`src/rtl/reaction_sequencer.sv`:
```
// Reaction-time game sequencer: seeds a random pre-stimulus delay, lights the LED,
// measures the player's response in ms ticks and tracks the best valid time.
`timescale 1ns/1ps

module reaction_sequencer #(
    parameter int MIN_DELAY_MS = 1000,
    parameter int TIMEOUT_MS   = 9999
) (
    input  logic        clk,
    input  logic        rst_n,
    input  logic        start,
    input  logic        react,
    input  logic        tick_ms,
    input  logic [11:0] lfsr_val,
    output logic        lfsr_step,
    output logic        led_on,
    output logic        busy,
    output logic        done,
    output logic        false_start,
    output logic        timeout,
    output logic [13:0] time_ms,
    output logic [13:0] best_ms
);

    // The delay counter must hold MIN_DELAY_MS plus the largest 12-bit LFSR value.
    localparam int DW_RAW = $clog2(MIN_DELAY_MS + 4096);
    localparam int DW     = (DW_RAW > 13) ? DW_RAW : 13;

    localparam logic [DW-1:0] MIN_DELAY_VAL = DW'(MIN_DELAY_MS);
    localparam logic [13:0]   TIMEOUT_VAL   = 14'(TIMEOUT_MS);

    typedef enum logic [2:0] {
        S_IDLE,
        S_SEED,
        S_WAIT,
        S_ARMED,
        S_RESULT,
        S_FAULT
    } state_t;

    state_t        r_state;
    state_t        w_state_nxt;
    logic          r_seed_ph;
    logic          w_seed_ph_nxt;
    logic [DW-1:0] r_delay_cnt;
    logic [DW-1:0] w_delay_nxt;
    logic [13:0]   r_time;
    logic [13:0]   w_time_nxt;
    logic [13:0]   w_time_inc;
    logic [13:0]   r_best;
    logic [13:0]   w_best_nxt;
    logic          r_timeout;
    logic          w_timeout_nxt;

    logic          r_lfsr_step;
    logic          r_led_on;
    logic          r_busy;
    logic          r_done;
    logic          r_false_start;

    assign w_time_inc = r_time + 14'd1;

    // NOTE: every signal written here gets a default first, so no path leaves it
    // unassigned and no latch is inferred.
    always_comb begin
        w_state_nxt   = r_state;
        w_seed_ph_nxt = r_seed_ph;
        w_delay_nxt   = r_delay_cnt;
        w_time_nxt    = r_time;
        w_best_nxt    = r_best;
        w_timeout_nxt = r_timeout;

        case (r_state)
            S_IDLE: begin
                if (start) begin
                    w_state_nxt   = S_SEED;
                    w_seed_ph_nxt = 1'b0;
                end
            end

            S_SEED: begin
                // Second SEED cycle samples the LFSR after the step has taken effect.
                if (!r_seed_ph) begin
                    w_seed_ph_nxt = 1'b1;
                end else begin
                    w_seed_ph_nxt = 1'b0;
                    w_delay_nxt   = MIN_DELAY_VAL + DW'(lfsr_val);
                    w_state_nxt   = S_WAIT;
                end
            end

            S_WAIT: begin
                if (react) begin
                    w_state_nxt = S_FAULT;
                    w_delay_nxt = '0;
                end else if (tick_ms) begin
                    if (r_delay_cnt <= DW'(1)) begin
                        w_delay_nxt = '0;
                        w_time_nxt  = '0;
                        w_state_nxt = S_ARMED;
                    end else begin
                        w_delay_nxt = r_delay_cnt - DW'(1);
                    end
                end
            end

            S_ARMED: begin
                // A response in the same cycle as a tick freezes the count without that tick.
                if (react) begin
                    w_state_nxt = S_RESULT;
                    if (r_time < r_best) begin
                        w_best_nxt = r_time;
                    end
                end else if (tick_ms) begin
                    w_time_nxt = w_time_inc;
                    if (w_time_inc >= TIMEOUT_VAL) begin
                        w_time_nxt    = TIMEOUT_VAL;
                        w_timeout_nxt = 1'b1;
                        w_state_nxt   = S_RESULT;
                    end
                end
            end

            S_RESULT, S_FAULT: begin
                if (start) begin
                    w_timeout_nxt = 1'b0;
                    w_seed_ph_nxt = 1'b0;
                    w_state_nxt   = S_SEED;
                end
            end

            default: begin
                w_state_nxt = S_IDLE;
            end
        endcase
    end

    // NOTE: reset is asynchronous; the sensitivity list carries negedge rst_n so the
    // round is abandoned immediately, without waiting for a clock edge.
    always_ff @(posedge clk or negedge rst_n) begin
        if (!rst_n) begin
            r_state       <= S_IDLE;
            r_seed_ph     <= 1'b0;
            r_delay_cnt   <= '0;
            r_time        <= '0;
            r_best        <= TIMEOUT_VAL;
            r_timeout     <= 1'b0;
            r_lfsr_step   <= 1'b0;
            r_led_on      <= 1'b0;
            r_busy        <= 1'b0;
            r_done        <= 1'b0;
            r_false_start <= 1'b0;
        end else begin
            // NOTE: sequential state uses non-blocking assignments so every flop
            // samples the pre-edge values regardless of statement order.
            r_state       <= w_state_nxt;
            r_seed_ph     <= w_seed_ph_nxt;
            r_delay_cnt   <= w_delay_nxt;
            r_time        <= w_time_nxt;
            r_best        <= w_best_nxt;
            r_timeout     <= w_timeout_nxt;
            // Status flags are flops decoded from the next state, not from inputs.
            r_lfsr_step   <= (w_state_nxt == S_SEED) && !w_seed_ph_nxt;
            r_led_on      <= (w_state_nxt == S_ARMED);
            r_busy        <= (w_state_nxt == S_SEED) || (w_state_nxt == S_WAIT) ||
                             (w_state_nxt == S_ARMED);
            r_done        <= (w_state_nxt == S_RESULT);
            r_false_start <= (w_state_nxt == S_FAULT);
        end
    end

    assign lfsr_step   = r_lfsr_step;
    assign led_on      = r_led_on;
    assign busy        = r_busy;
    assign done        = r_done;
    assign false_start = r_false_start;
    assign timeout     = r_timeout;
    assign time_ms     = r_time;
    assign best_ms     = r_best;

endmodule

```
`config.mk`:
```
export PLATFORM = ihp-sg13g2
export DESIGN_NAME = reaction_sequencer
export DESIGN_NICKNAME = d
export VERILOG_FILES = /design/src/rtl/reaction_sequencer.sv
export SDC_FILE = /design/constraint.sdc
export NUM_CORES = 1
export LEC_CHECK = 0
export ABC_AREA = 1
export BUFFER_PORTS_ARGS = -buffer_cell sg13g2_buf_1
export CORE_UTILIZATION = 40
export CTS_BUF_LIST = sg13g2_buf_4
export DETAILED_ROUTE_END_ITERATION = 6
export PLACE_DENSITY = 0.57
export SETUP_SLACK_MARGIN = 0.4
export SLEW_MARGIN = 20
export SYNTH_ARGS = -nofsm -noshare
export SYNTH_HDL_FRONTEND = slang
export SYNTH_SLANG_ARGS = --single-unit
export TNS_END_PERCENT = 10
```
`constraint.sdc`:
```
create_clock -name clk -period 3.7 [get_ports clk]
set_input_delay 0.185 -clock clk [delete_from_list [all_inputs] [get_ports clk]]
set_output_delay 0.185 -clock clk [all_outputs]
set_load 0.02 [all_outputs]
```
Word level (Yosys, flattened, before mapping)
Cells that the tools add are included.
{ "word_totals": {"reg_bits": 51, "output_inout_bits": 34, "wordCells": 79} }
{ "classes": {"add_sub_neg": 3, "order_cmp": 3, "n_eq_ne": 19, "mux": 29, "reduce_logical": 14} }
{ "ops": {"columns": ["cell", "n"], "rows": [
  ["14-bit two-way mux", 6],
  ["13-bit two-way mux", 4],
  ["14-bit one-hot mux with 2 select lines", 1],
  ["13-bit one-hot mux with 2 select lines", 1],
  ["3-bit two-way mux", 8],
  ["2-bit inequality test, second input constant", 8],
  ["14-bit by 1-bit adder with 14-bit output, second input constant", 1],
  ["14-bit greater-or-equal comparator, second input constant", 1],
  ["14-bit < comparator", 1],
  ["10-bit by 12-bit adder with 13-bit output, first input constant", 1],
  ["13-bit by 1-bit less-or-equal comparator with 1-bit output, second input constant", 1],
  ["13-bit by 1-bit subtractor with 13-bit output, second input constant", 1],
  ["3-bit by 2-bit equality test with 1-bit output, second input constant", 4],
  ["3-bit equality test, second input constant", 4],
  ["3-bit one-hot mux with 4 select lines", 1],
  ["3-bit by 1-bit equality test with 1-bit output, second input constant", 2],
  ["1-bit two-way mux", 6],
  ["3-bit AND reduction", 2],
  ["6-bit AND reduction", 1],
  ["2-bit nonzero test", 3],
  ["5-bit AND reduction", 1],
  ["1-bit one-hot mux with 2 select lines", 2],
  ["3-bit logical NOT", 1],
  ["3-bit inequality test, second input constant", 1],
  ["other kinds (5)", 6]
]} }

Longest topological paths before layout
Gate-level depths: netlist (run 1).
{ "logic_depth": {"depth_word": 9, "ltp_mapped": 17, "depth_no_buf": 17} }

Worst setup path before layout (run 1)
OpenSTA, ideal clock, no wires.
{ "synth_timing": {"kind": "register -> register", "startpoint": "reg r_time[1] (netlist: time_ms[1])", "endpoint": "reg r_lfsr_step (netlist: lfsr_step)", "setup_ns": 0.119, "arrival_time_ns": 1.441, "t_required_ns": 3.581, "path_slack_ns": 2.140, "path_stages_with_launch": 14, "path_buffers": 0, "synth_period_minus_slack_ns": 1.560, "path_cell_list": "dfrbpq_1 > nand2_2 > nor2_2 > nand4_1 > nor3_2 > nand2_1 > xnor2_1 > nor2_2 > nand2_2 > nand3_1 > nand3_1 > nand2_2 > nand2_2 > nor2_2"} }
{ "synth_between": {"elab_chain_cells": 8} }
{ "synth_lines": {"columns": ["element", "line", "text"], "rows": [
  ["from (decl)", "47", "logic [13:0] r_time;"],
  ["from (signal assigned)", "159", "r_time <= w_time_nxt;"],
  ["14-bit by 1-bit adder with 14-bit output", "61", "assign w_time_inc = r_time + 14'd1;"],
  ["14-bit greater-or-equal comparator", "116", "if (w_time_inc >= TIMEOUT_VAL) begin"],
  ["3-bit two-way mux", "116", null],
  ["3-bit two-way mux", "114", "end else if (tick_ms) begin"],
  ["3-bit two-way mux", "109", "if (react) begin"],
  ["3-bit one-hot mux with 4 select lines", "73", "case (r_state)"],
  ["via w_state_nxt[0]", "42", "state_t w_state_nxt;"],
  ["3-bit by 1-bit equality test with 1-bit output", "163", "r_lfsr_step <= (w_state_nxt == S_SEED) && !w_seed_ph_nxt;"],
  ["1-bit logical AND", "163", null],
  ["to (signal assigned)", "163", null],
  ["to (decl)", "55", "logic r_lfsr_step;"]
]} }
The timed path passes the listed nets, and every way through them passes these cells.
A chain may end at the register's enable or synchronous reset.

Final worst setup path (run 1)
{ "layout_timing": {"startpoint": "reg r_time[1] (netlist: time_ms[1])", "endpoint": "reg r_best[11] (netlist: best_ms[11])"} }
{ "layout_between": {"elab_chain_cells": 2} }
{ "layout_lines": {"columns": ["element", "line", "text"], "rows": [
  ["14-bit < comparator", "111", "if (r_time < r_best) begin"],
  ["3-bit AND reduction (no line)", null, null],
  ["to (signal assigned)", "160", "r_best <= w_best_nxt;"],
  ["to (decl)", "50", "logic [13:0] r_best;"]
]} }
Every way passes these cells.

==> reports/metrics.csv, run 1 <==
stage,metric,value,unit
worst_setup_path,Max stage delay on crit path,0.27,ns
sta,worst hold margin,0.144,ns
sta,period utilisation layout,50.0,%
synth,Seq cells post-synth,51,
worst_setup_path,critical path arrival,1.96,ns
clock_tree,CTS sink count,51,
worst_setup_path,Reg2Reg Depth,17,
global_routing,largest net degree at the start of global routing,9,
clock_tree,Worst-path clk slew,0.05,ns
sta,Final setup viols,0,
synth,"Seq/Total Area, Yosys",45.8,%
min_path,start point of the worst min-delay path,lfsr_val[11],
worst_setup_path,Crit-path slowest cell,dfrbpq_1,
floorplanning,Die Ht,152,µm
clock_tree,post-cts resize count,0,
route,WL per Instance,21.5,µm
final_layout,Nets,493,
global_routing,total global-route track usage,6.29,%
worst_setup_path,Crit Path Category,flip-flop to flip-flop,
outcome,outcome,"finished, final reports clean",
sta,post-route minimum period,1.85,ns
final_layout,most frequent cells in the layout,"nand2_1, buf_1, inv_1",
clock_tree,latest clock arrival within the worst-skew pair,0.24,ns
floorplanning,Tap Cells,0,
worst_setup_path,Crit Path Max Fanout,8,
final_layout,"most common cell after layout, fill and taps aside",nand2_1,
sta,Max Slew Vio Count,0,
sta,Final Hold Fails,0,
clock_tree,H-tree Lvls,3,
sta,Worst Tran Pin Value,0.456,ns
worst_setup_path,reg2reg setup slack,1.85,ns
floorplanning,core region area,13200,µm²
synth,"Avg Cell Area, Syn",13.5,µm²
clock_tree,CTS tree,built,
floorplanning,I/O pin cnt,51,
worst_setup_path,CP required,3.81,ns
worst_setup_path,crit end category,flip-flop,
place,GPL Wtd Cong,0.476,
clock_tree,CTS Buf Count,9,
sta,RSZ-0062 raised after global routing,false,
synth,Syn Std Cell Area,5460,µm²
run,Max-cap violations,0,
clock_tree,post-CTS setup buffer count,0,
route,Total Wirelength,10300,µm
place,HPWL Detailed,8270,µm
min_path,worst min path class,input pin to flip-flop,
floorplanning,die footprint,23100,µm²
min_path,hold path depth,3,
synth,Synthesis Warnings,1,
clock_tree,root buffer cell,buf_4,
global_routing,Congestion Overflow GR,0,
synth,post-synthesis cell type count,30,
sta,Worst Clk Skew,0.00596,ns
floorplanning,cell row count,30,
route,DRC,0,
global_routing,global-route wire length before repair,17000,µm
global_routing,initial antenna violation count,0,
final_layout,ant diodes,0,
route,DRT antenna net count,0,
min_path,worst hold endpoint,r_delay_cnt[12]$_DFFE_PN0P_,
pwr,P_leak,461,nW
final_layout,Syn-to-layout area delta,10.8,%
place,PortBufs,50,
pwr,peak supply drop,0.00755,V
clock_tree,CTS max path bufs,2,
route,vias per cell,5.75,
floorplanning,initial core utilization,41.4,%
floorplanning,DIE WIDTH,152,µm
final_layout,layout cell share with drive strength beyond 1,7.93,%
worst_setup_path,CP Launch Type,flip-flop,
global_routing,vias in the first global route,2788,
synth,Post-Syn Instances,403,
route,Via Count,2752,
worst_setup_path,crit-path cells,inv_1 -> a22oi_1 -> nand4_1 -> nand2_1 -> nand2_1 -> nand2_1 -> nand2_1 -> nand2_1 -> nand2_1 -> nand2b_1 -> nand2_1 -> nand2_1 -> nand2_1 -> nand2_1 -> buf_1 -> nand2_1 -> nand2_1,
sta,max-fanout violation count,0,
worst_setup_path,Critical Path Most Common Cell,nand2_1,
sta,TNS Setup,0,ns
clock_tree,cts hold-fix bufs,0,
synth,Mapped Nets,420,
route,Iteration-0 DRC Markers,166,
sta,Slew HR,81.8,%
worst_setup_path,reg-to-reg critical path endpoint,best_ms[11]$_DFFE_PN0P_,
route,Pre-Repair DR Iteration Count,5,
pwr,pwr dens,378,nW/µm²
sta,Max Freq,541,MHz
worst_setup_path,worst reg2reg path startpoint,time_ms[1]$_DFFE_PN0P_,
-- flip-flops by register name, summed over array words and instances, names as in the netlist --
| register | cells |
|---|---|
| r_seed_ph | 1 |
| lfsr_step | 1 |
| time_ms | 14 |
| best_ms | 14 |
| done | 1 |
| false_start | 1 |
| busy | 1 |
| r_delay_cnt | 13 |
| r_state | 3 |
| led_on | 1 |
| timeout | 1 |
-- routing by layer --
metal / track usage [%] / up-vias / routed length, µm
Metal4: 0 / 0 / 90
Metal3: 10.1 / 29 / 4620
Metal2: 15.7 / 1222 / 5600
Metal1: - / 1501 / -
Metal5: 0 / - / 0
-- area by class of cell --
type / instances / area (µm²)
Clock inverter: 5 / 27.2
Timing Repair Buffer: 69 / 501
Multi-Input combinational cell: 282 / 2540
Inverter: 63 / 352
Fill cell: 839 / 7120
Clock buffer: 9 / 131
Sequential cell: 51 / 2500
-- cell families after synthesis --
kind of cell	Yosys count	synth area share (%)
buffers and inverters	70	7.71
AOI/OAI and AO/OA	65	11.8
and+or+nand+nor	205	31.6
xor gates and xnor gates	12	3.19
DFF	51	45.8
-- worst max-delay path, delay by kind of cell, from the launching register on --
kind,cells,cell delay [ns]
AND/OR/NAND/NOR,14,1.03
buffers and inverters,2,0.30
flip-flops,1,0.27
AO/OA/AOI/OAI,1,0.12
-- where the power goes --
part | total, mW | switching, mW | internal, mW
Clock | 0.216 | 0.122 | 0.0938
Sequential | 1.22 | 0.141 | 1.08
Combinational | 0.845 | 0.539 | 0.305
-- how the worst max path moves through the flow --
stage / start / slack [ns] / end / cells past startpoint
floorplan: time_ms[1]$_DFFE_PN0P_ / 2.14 / lfsr_step$_DFF_PN0_ / 13
global placement: time_ms[1]$_DFFE_PN0P_ / 1.91 / best_ms[11]$_DFFE_PN0P_ / 17
detailed placement: time_ms[1]$_DFFE_PN0P_ / 1.92 / best_ms[10]$_DFFE_PN1P_ / 17
CTS: time_ms[1]$_DFFE_PN0P_ / 1.86 / best_ms[11]$_DFFE_PN0P_ / 17
global route: time_ms[1]$_DFFE_PN0P_ / 1.59 / best_ms[11]$_DFFE_PN0P_ / 17
finish: time_ms[1]$_DFFE_PN0P_ / 1.85 / best_ms[11]$_DFFE_PN0P_ / 17
-- stage by stage --
| stage | setup slack [ns] | total power, mW | utilization (%) | std cells | area [µm²] |
|---|---|---|---|---|---|
| CTS | 1.86 | 2.31 | 45.9 | 479 | 6050 |
| finish | 1.85 | 2.29 | 45.9 | 479 | 6050 |
| global route | 1.59 | 2.46 | 45.9 | 479 | 6050 |
| floorplan | 2.14 | 1.82 | - | 403 | 5460 |
| detailed placement | 1.92 | 2.09 | 44.7 | 465 | 5890 |
| global placement | 1.91 | 2.08 | 44.7 | 465 | 5890 |
-- synth_stat cells (all sizes together) --
| library cell | instances | area [µm²] |
|---|---|---|
| a21o | 1 | 12.7 |
| xor2 | 4 | 58.1 |
| a221oi | 1 | 14.5 |
| a22oi | 21 | 228 |
| a21oi | 15 | 142 |
| nand2 | 94 | 733 |
| nor2 | 46 | 363 |
| xnor2 | 8 | 116 |
| nand4 | 4 | 43.5 |
| nor3 | 9 | 88.9 |
| nor2b | 5 | 49.0 |
| inv | 63 | 352 |
| nand3b | 3 | 38.1 |
| dfrbpq | 51 | 2500 |
| and2 | 4 | 36.3 |
| nor4 | 2 | 21.8 |
| o21ai | 27 | 245 |
| nand2b | 6 | 59.9 |
| buf | 7 | 68.9 |
| nand3 | 32 | 290 |
(Power assumes the default switching activity.)
==> run 2, diff against run 1 <==
==> constraint.sdc (replaced) <==
create_clock -name clk -period 1.9 [get_ports clk]
set_input_delay 0.095 -clock clk [delete_from_list [all_inputs] [get_ports clk]]
set_output_delay 0.095 -clock clk [all_outputs]
set_load 0.02 [all_outputs]
==> reports/metrics.csv, run 2 (synthesized netlist as in run 1, its figures left out) <==
stage,metric,value,unit,change
sta,Slew HR,87.1,%,+5.3 points
global_routing,initial antenna violation count,0,,unchanged
worst_setup_path,crit end category,flip-flop,,
worst_setup_path,Crit Path Max Fanout,5,,-3
sta,Max Freq,611,MHz,+13%
final_layout,layout cell share with drive strength beyond 1,11.4,%,+3.4 points
outcome,outcome,"finished, final reports clean",,
sta,Worst Clk Skew,0.0144,ns,+0.00845 ns
route,Iteration-0 DRC Markers,164,,-1.2%
pwr,pwr dens,714,nW/µm²,+89%
floorplanning,die footprint,23100,µm²,unchanged
sta,Max Slew Vio Count,0,,unchanged
sta,Final Hold Fails,0,,unchanged
route,WL per Instance,20.8,µm,-3.6%
sta,Worst Tran Pin Value,0.323,ns,-0.133 ns
global_routing,global-route wire length before repair,18200,µm,+7.6%
sta,Final setup viols,0,,unchanged
floorplanning,core region area,13200,µm²,unchanged
final_layout,most frequent cells in the layout,"buf_1, nand2_1, inv_1",,
sta,RSZ-0062 raised after global routing,true,,
clock_tree,CTS Buf Count,9,,unchanged
route,DRT antenna net count,0,,unchanged
pwr,P_leak,431,nW,-6.5%
place,HPWL Detailed,8340,µm,+0.93%
floorplanning,initial core utilization,41.4,%,unchanged
sta,max-fanout violation count,0,,unchanged
clock_tree,CTS tree,built,,
global_routing,Congestion Overflow GR,0,,unchanged
floorplanning,I/O pin cnt,51,,unchanged
clock_tree,Worst-path clk slew,0.05,ns,about the same
clock_tree,CTS sink count,51,,unchanged
clock_tree,H-tree Lvls,3,,unchanged
worst_setup_path,critical path arrival,1.76,ns,-0.20 ns
clock_tree,CTS max path bufs,2,,unchanged
floorplanning,Tap Cells,0,,unchanged
final_layout,Nets,557,,+13%
floorplanning,cell row count,30,,unchanged
final_layout,ant diodes,0,,unchanged
final_layout,"most common cell after layout, fill and taps aside",buf_1,,
route,Via Count,3004,,+9.2%
place,PortBufs,50,,unchanged
route,DRC,0,,unchanged
floorplanning,Die Ht,152,µm,unchanged
worst_setup_path,worst reg2reg path startpoint,time_ms[0]$_DFFE_PN0P_,,
worst_setup_path,CP Launch Type,flip-flop,,
sta,period utilisation layout,86.2,%,+36 points
global_routing,total global-route track usage,6.71,%,+0.42 points
final_layout,Layout fillers,815,,-2.9%
sta,TNS Setup,0,ns,unchanged
worst_setup_path,Crit Path Category,flip-flop to flip-flop,,
route,Pre-Repair DR Iteration Count,4,,-1
clock_tree,root buffer cell,buf_4,,
clock_tree,latest clock arrival within the worst-skew pair,0.24,ns,about the same
min_path,worst min path class,input pin to flip-flop,,
route,vias per cell,5.51,,-4.1%
sta,post-route minimum period,1.64,ns,-0.211 ns
final_layout,Multi-input gate area,2550,µm²,+0.29%
global_routing,vias in the first global route,2919,,+4.7%
floorplanning,DIE WIDTH,152,µm,unchanged
global_routing,largest net degree at the start of global routing,9,,unchanged
clock_tree,cts hold-fix bufs,0,,unchanged
place,DP Worst Slack,0.157,ns,-1.76 ns
route,Total Wirelength,11300,µm,+9.7%
run,Max-cap violations,0,,unchanged
worst_setup_path,Critical Path Start,time_ms[0]$_DFFE_PN0P_,,
final_layout,Syn-to-layout area delta,21.0,%,
worst_setup_path,CP required,2.02,ns,-1.79 ns
place,GPL Wtd Cong,0.474,,-0.34%
min_path,start point of the worst min-delay path,lfsr_val[11],,
pwr,peak supply drop,0.00752,V,-0.37%
final_layout,FF/Latch Area,2510,µm²,+0.36%
sta,post-route setup slack,0.262,ns,-1.59 ns
run 2: final timing paths:
check / endpoint / slack, ns / cells after the start
min in group asynchronous: r_state[0]$_DFF_PN0_ / 0.19 / 1
hold / removal: r_delay_cnt[12]$_DFFE_PN0P_ / 0.05 / 3
max in group asynchronous: best_ms[5]$_DFFE_PN0P_ / 1.18 / 3
hold reg to reg: timeout$_DFFE_PN0P_ / 0.29 / 2
setup reg to reg: time_ms[1]$_DFFE_PN0P_ / 0.26 / 16
setup / recovery: time_ms[1]$_DFFE_PN0P_ / 0.26 / 16
run 2: worst max-delay path: stages, from the launching register on:
cell and delay [ns]:
dfrbpq_2 0.20, nand2_2 0.06, nor2_2 0.09, nand3_1 0.12, nor2b_2 0.08, nand3_1 0.14, nor2_2 0.09, buf_2 0.10
nand2_1 0.07, nand2_2 0.05, nand2_2 0.06, nand2_2 0.04, and2_1 0.11, buf_2 0.08, nand2_2 0.09, buf_8 0.11
nand2_1 0.04
run 2: layer usage:
layer   global-route usage (%)  wire, µm
Metal2                    18.2      6450
Metal3                    9.72      4560
Metal4                       0       293
Metal5                       0        16
run 2: timing repair:
item,in CTS,in global routing
endpoints found under the hold margin,0,0
pin swaps,11,10
setup buffers,45,14
endpoints found under the setup margin,43,49
cloned,0,0
resized for setup,9,8
run 2: power breakdown:
part	switching (mW)	internal, mW	total (mW)
combinational	1.14	0.750	1.89
sequential	0.262	2.12	2.38
clock	0.255	0.186	0.441
run 2: per-stage QoR:
step	instance area, µm²	total power, mW	instances	hold slack (ns)	util, %
2_1_floorplan	5470	3.56	403	0.174	-
3_3_place_gp	5940	4.08	470	0.281	45.1
3_5_place_dp	5940	4.09	470	0.284	45.1
4_1_cts	6470	4.68	531	0.0326	49.1
5_1_grt	6610	5.07	545	0.0359	50.2
6_report	6610	4.72	545	0.0483	50.2
run 2: cell type report:
class,instances,area share (%)
clock buffers,9,1.98
clock inverters,7,0.577
inverters,63,5.44
multi-input cells,282,38.6
flip-flops and latches,51,38.0
repair buffers,133,15.5
==> run 3, diff against run 2 <==
--- a/config.mk
+++ b/config.mk
@@ -7,11 +7,13 @@
 export LEC_CHECK = 0
 export ABC_AREA = 1
 export BUFFER_PORTS_ARGS = -buffer_cell sg13g2_buf_1
-export CORE_UTILIZATION = 40
+export CAP_MARGIN = 20
+export CORE_UTILIZATION = 35
 export CTS_BUF_LIST = sg13g2_buf_4
 export DETAILED_ROUTE_END_ITERATION = 6
-export PLACE_DENSITY = 0.57
+export PLACE_DENSITY = 0.51
 export SETUP_SLACK_MARGIN = 0.4
+export SKIP_CTS_REPAIR_TIMING = 1
 export SLEW_MARGIN = 20
 export SYNTH_ARGS = -nofsm -noshare
 export SYNTH_HDL_FRONTEND = slang
==> reports/metrics.csv, run 3 (synthesized netlist as in run 1, its figures left out) <==
stage,metric,value,unit,change
route,Pre-Repair DR Iteration Count,4,,unchanged
final_layout,Syn-to-layout area delta,15.8,%,
place,dpl cells,471,,+0.21%
sta,Max Freq,603,MHz,-1.3%
final_layout,layout cell share with drive strength beyond 1,9.59,%,-1.8 points
route,Top Metal Used,Metal4,,
sta,RSZ-0062 raised after global routing,true,,
sta,period utilisation layout,87.4,%,+1.2 points
clock_tree,latest clock arrival within the worst-skew pair,0.24,ns,about the same
route,DRC,0,,unchanged
floorplanning,core region area,15000,µm²,+14%
global_routing,largest net degree at the start of global routing,9,,unchanged
route,Via Count,2866,,-4.6%
sta,Final setup viols,0,,unchanged
min_path,worst hold endpoint,r_delay_cnt[12]$_DFFE_PN0P_,,
sta,TNS Setup,0,ns,unchanged
floorplanning,die footprint,25600,µm²,+11%
route,DR WL Metal3,4760,µm,+4.5%
clock_tree,CTS tree,built,,
clock_tree,root buffer cell,buf_4,,
global_routing,vias in the first global route,2941,,+0.75%
route,wire length on Metal4,143,µm,-51%
global_routing,initial antenna violation count,0,,unchanged
worst_setup_path,Crit Path Max Fanout,7,,+2
route,Iteration-0 DRC Markers,142,,-13%
floorplanning,cell row count,32,,+6.7%
clock_tree,CTS sink count,51,,unchanged
final_layout,design area,6320,µm²,-4.3%
sta,max-fanout violation count,0,,unchanged
worst_setup_path,reg-to-reg critical path endpoint,time_ms[11]$_DFFE_PN0P_,,
run,Max-cap violations,0,,unchanged
sta,Worst Clk Skew,0.00722,ns,-0.00719 ns
min_path,start point of the worst min-delay path,lfsr_val[11],,
sta,post-route setup slack,0.240,ns,-0.0220 ns
clock_tree,CTS Buf Count,9,,unchanged
pwr,P_leak,557,nW,+29%
place,Placed Area,5940,µm²,about the same
global_routing,total global-route track usage,6.09,%,-0.62 points
final_layout,ant diodes,0,,unchanged
route,Metal2 Wirelength,6400,µm,-0.78%
route,vias per cell,5.61,,+1.8%
sta,Max Slew Vio Count,0,,unchanged
sta,post-route minimum period,1.66,ns,+0.0220 ns
place,PortBufs,50,,unchanged
floorplanning,DIE WIDTH,160,µm,+5.3%
place,HPWL Detailed,8790,µm,+5.4%
sta,Slew HR,80.2,%,-6.9 points
route,DRT antenna net count,0,,unchanged
global_routing,global-route wire length before repair,18000,µm,-1.3%
final_layout,Nets,523,,-6.1%
pwr,pwr dens,724,nW/µm²,+1.4%
clock_tree,Worst-path clk slew,0.05,ns,about the same
worst_setup_path,crit end category,flip-flop,,
sta,Worst Tran Pin Value,0.497,ns,+0.174 ns
global_routing,Congestion Overflow GR,0,,unchanged
clock_tree,H-tree Lvls,3,,unchanged
worst_setup_path,worst reg2reg path startpoint,time_ms[1]$_DFFE_PN0P_,,
final_layout,fin util,42.0,%,-8.1 points
clock_tree,CTS max path bufs,2,,unchanged
final_layout,"most common cell after layout, fill and taps aside",buf_1,,
worst_setup_path,critical path arrival,1.77,ns,about the same
sta,Final Hold Fails,0,,unchanged
min_path,worst min path class,input pin to flip-flop,,
min_path,hold path depth,3,,unchanged
worst_setup_path,reg2reg setup slack,0.24,ns,-0.02 ns
floorplanning,I/O pin cnt,51,,unchanged
pwr,peak supply drop,0.0149,V,+97%
place,GPL Wtd Cong,0.465,,-1.8%
final_layout,most frequent cells in the layout,"buf_1, nand2_1, inv_1",,
worst_setup_path,CP required,2.01,ns,about the same
outcome,outcome,"finished, final reports clean",,
floorplanning,initial core utilization,36.3,%,-5.1 points
worst_setup_path,CP Launch Type,flip-flop,,
worst_setup_path,Crit Path Category,flip-flop to flip-flop,,
route,Total Wirelength,11300,µm,about the same
floorplanning,Tap Cells,0,,unchanged
final_layout,fin cells,511,,-6.2%
floorplanning,Die Ht,160,µm,+5.3%
route,WL per Instance,22.1,µm,+6.6%
worst_setup_path,Reg2Reg Depth,13,,-3
place,DP Worst Slack,0.185,ns,+0.0282 ns
run 3: worst max-delay path by stage:
stage | start | endpoint | slack, ns | cells past startpoint
after CTS | r_delay_cnt[0]$_DFFE_PN0P_ | time_ms[7]$_DFFE_PN0P_ | 0.15 | 17
after global routing | time_ms[1]$_DFFE_PN0P_ | lfsr_step$_DFF_PN0_ | 0.1 | 14
final | time_ms[1]$_DFFE_PN0P_ | time_ms[11]$_DFFE_PN0P_ | 0.24 | 13
after detailed placement | r_delay_cnt[0]$_DFFE_PN0P_ | time_ms[7]$_DFFE_PN0P_ | 0.19 | 17
after floorplan | time_ms[1]$_DFFE_PN0P_ | lfsr_step$_DFF_PN0_ | 0.41 | 13
after global placement | r_delay_cnt[0]$_DFFE_PN0P_ | time_ms[7]$_DFFE_PN0P_ | 0.21 | 17
run 3: routing by layer:
metal / vias up / track usage [%]
Metal5: - / 0
Metal4: 0 / 0
Metal3: 31 / 9.04
Metal2: 1270 / 16.2
Metal1: 1565 / -
run 3: where the power goes:
| part | switching, mW | internal, mW | total [mW] |
|---|---|---|---|
| Clock | 0.247 | 0.186 | 0.433 |
| Sequential | 0.283 | 2.12 | 2.40 |
| Combinational | 1.08 | 0.659 | 1.74 |
| Total | 1.61 | 2.96 | 4.57 |
run 3: through the flow:
stage	hold WS [ns]	power, mW
floorplan	0.174	3.56
detailed placement	0.281	4.10
global route	0.0195	4.91
CTS	0.0295	4.54
global placement	0.279	4.09
finish	0.0455	4.57
run 3: critical path, cell delays in order (launching register included):
cell and delay (ns):
dfrbpq_2 0.23, nand2_2 0.07, nor2_2 0.09, nand3_1 0.12, nor2b_2 0.08, nand3_1 0.16
nor2_2 0.12, nand3_1 0.13, nand2_1 0.07, nand2_2 0.06, and2_1 0.10, nor2_2 0.12
nand3_1 0.12, o21ai_1 0.06
run 3: area by class of cell:
class	instances	area [µm²]
flip-flops and latches	51	2510
repair buffers	99	748
fillers	1001	8720
multi-input cells	282	2540
inverters	63	352
clock buffers	9	131
clock inverters	7	38.1
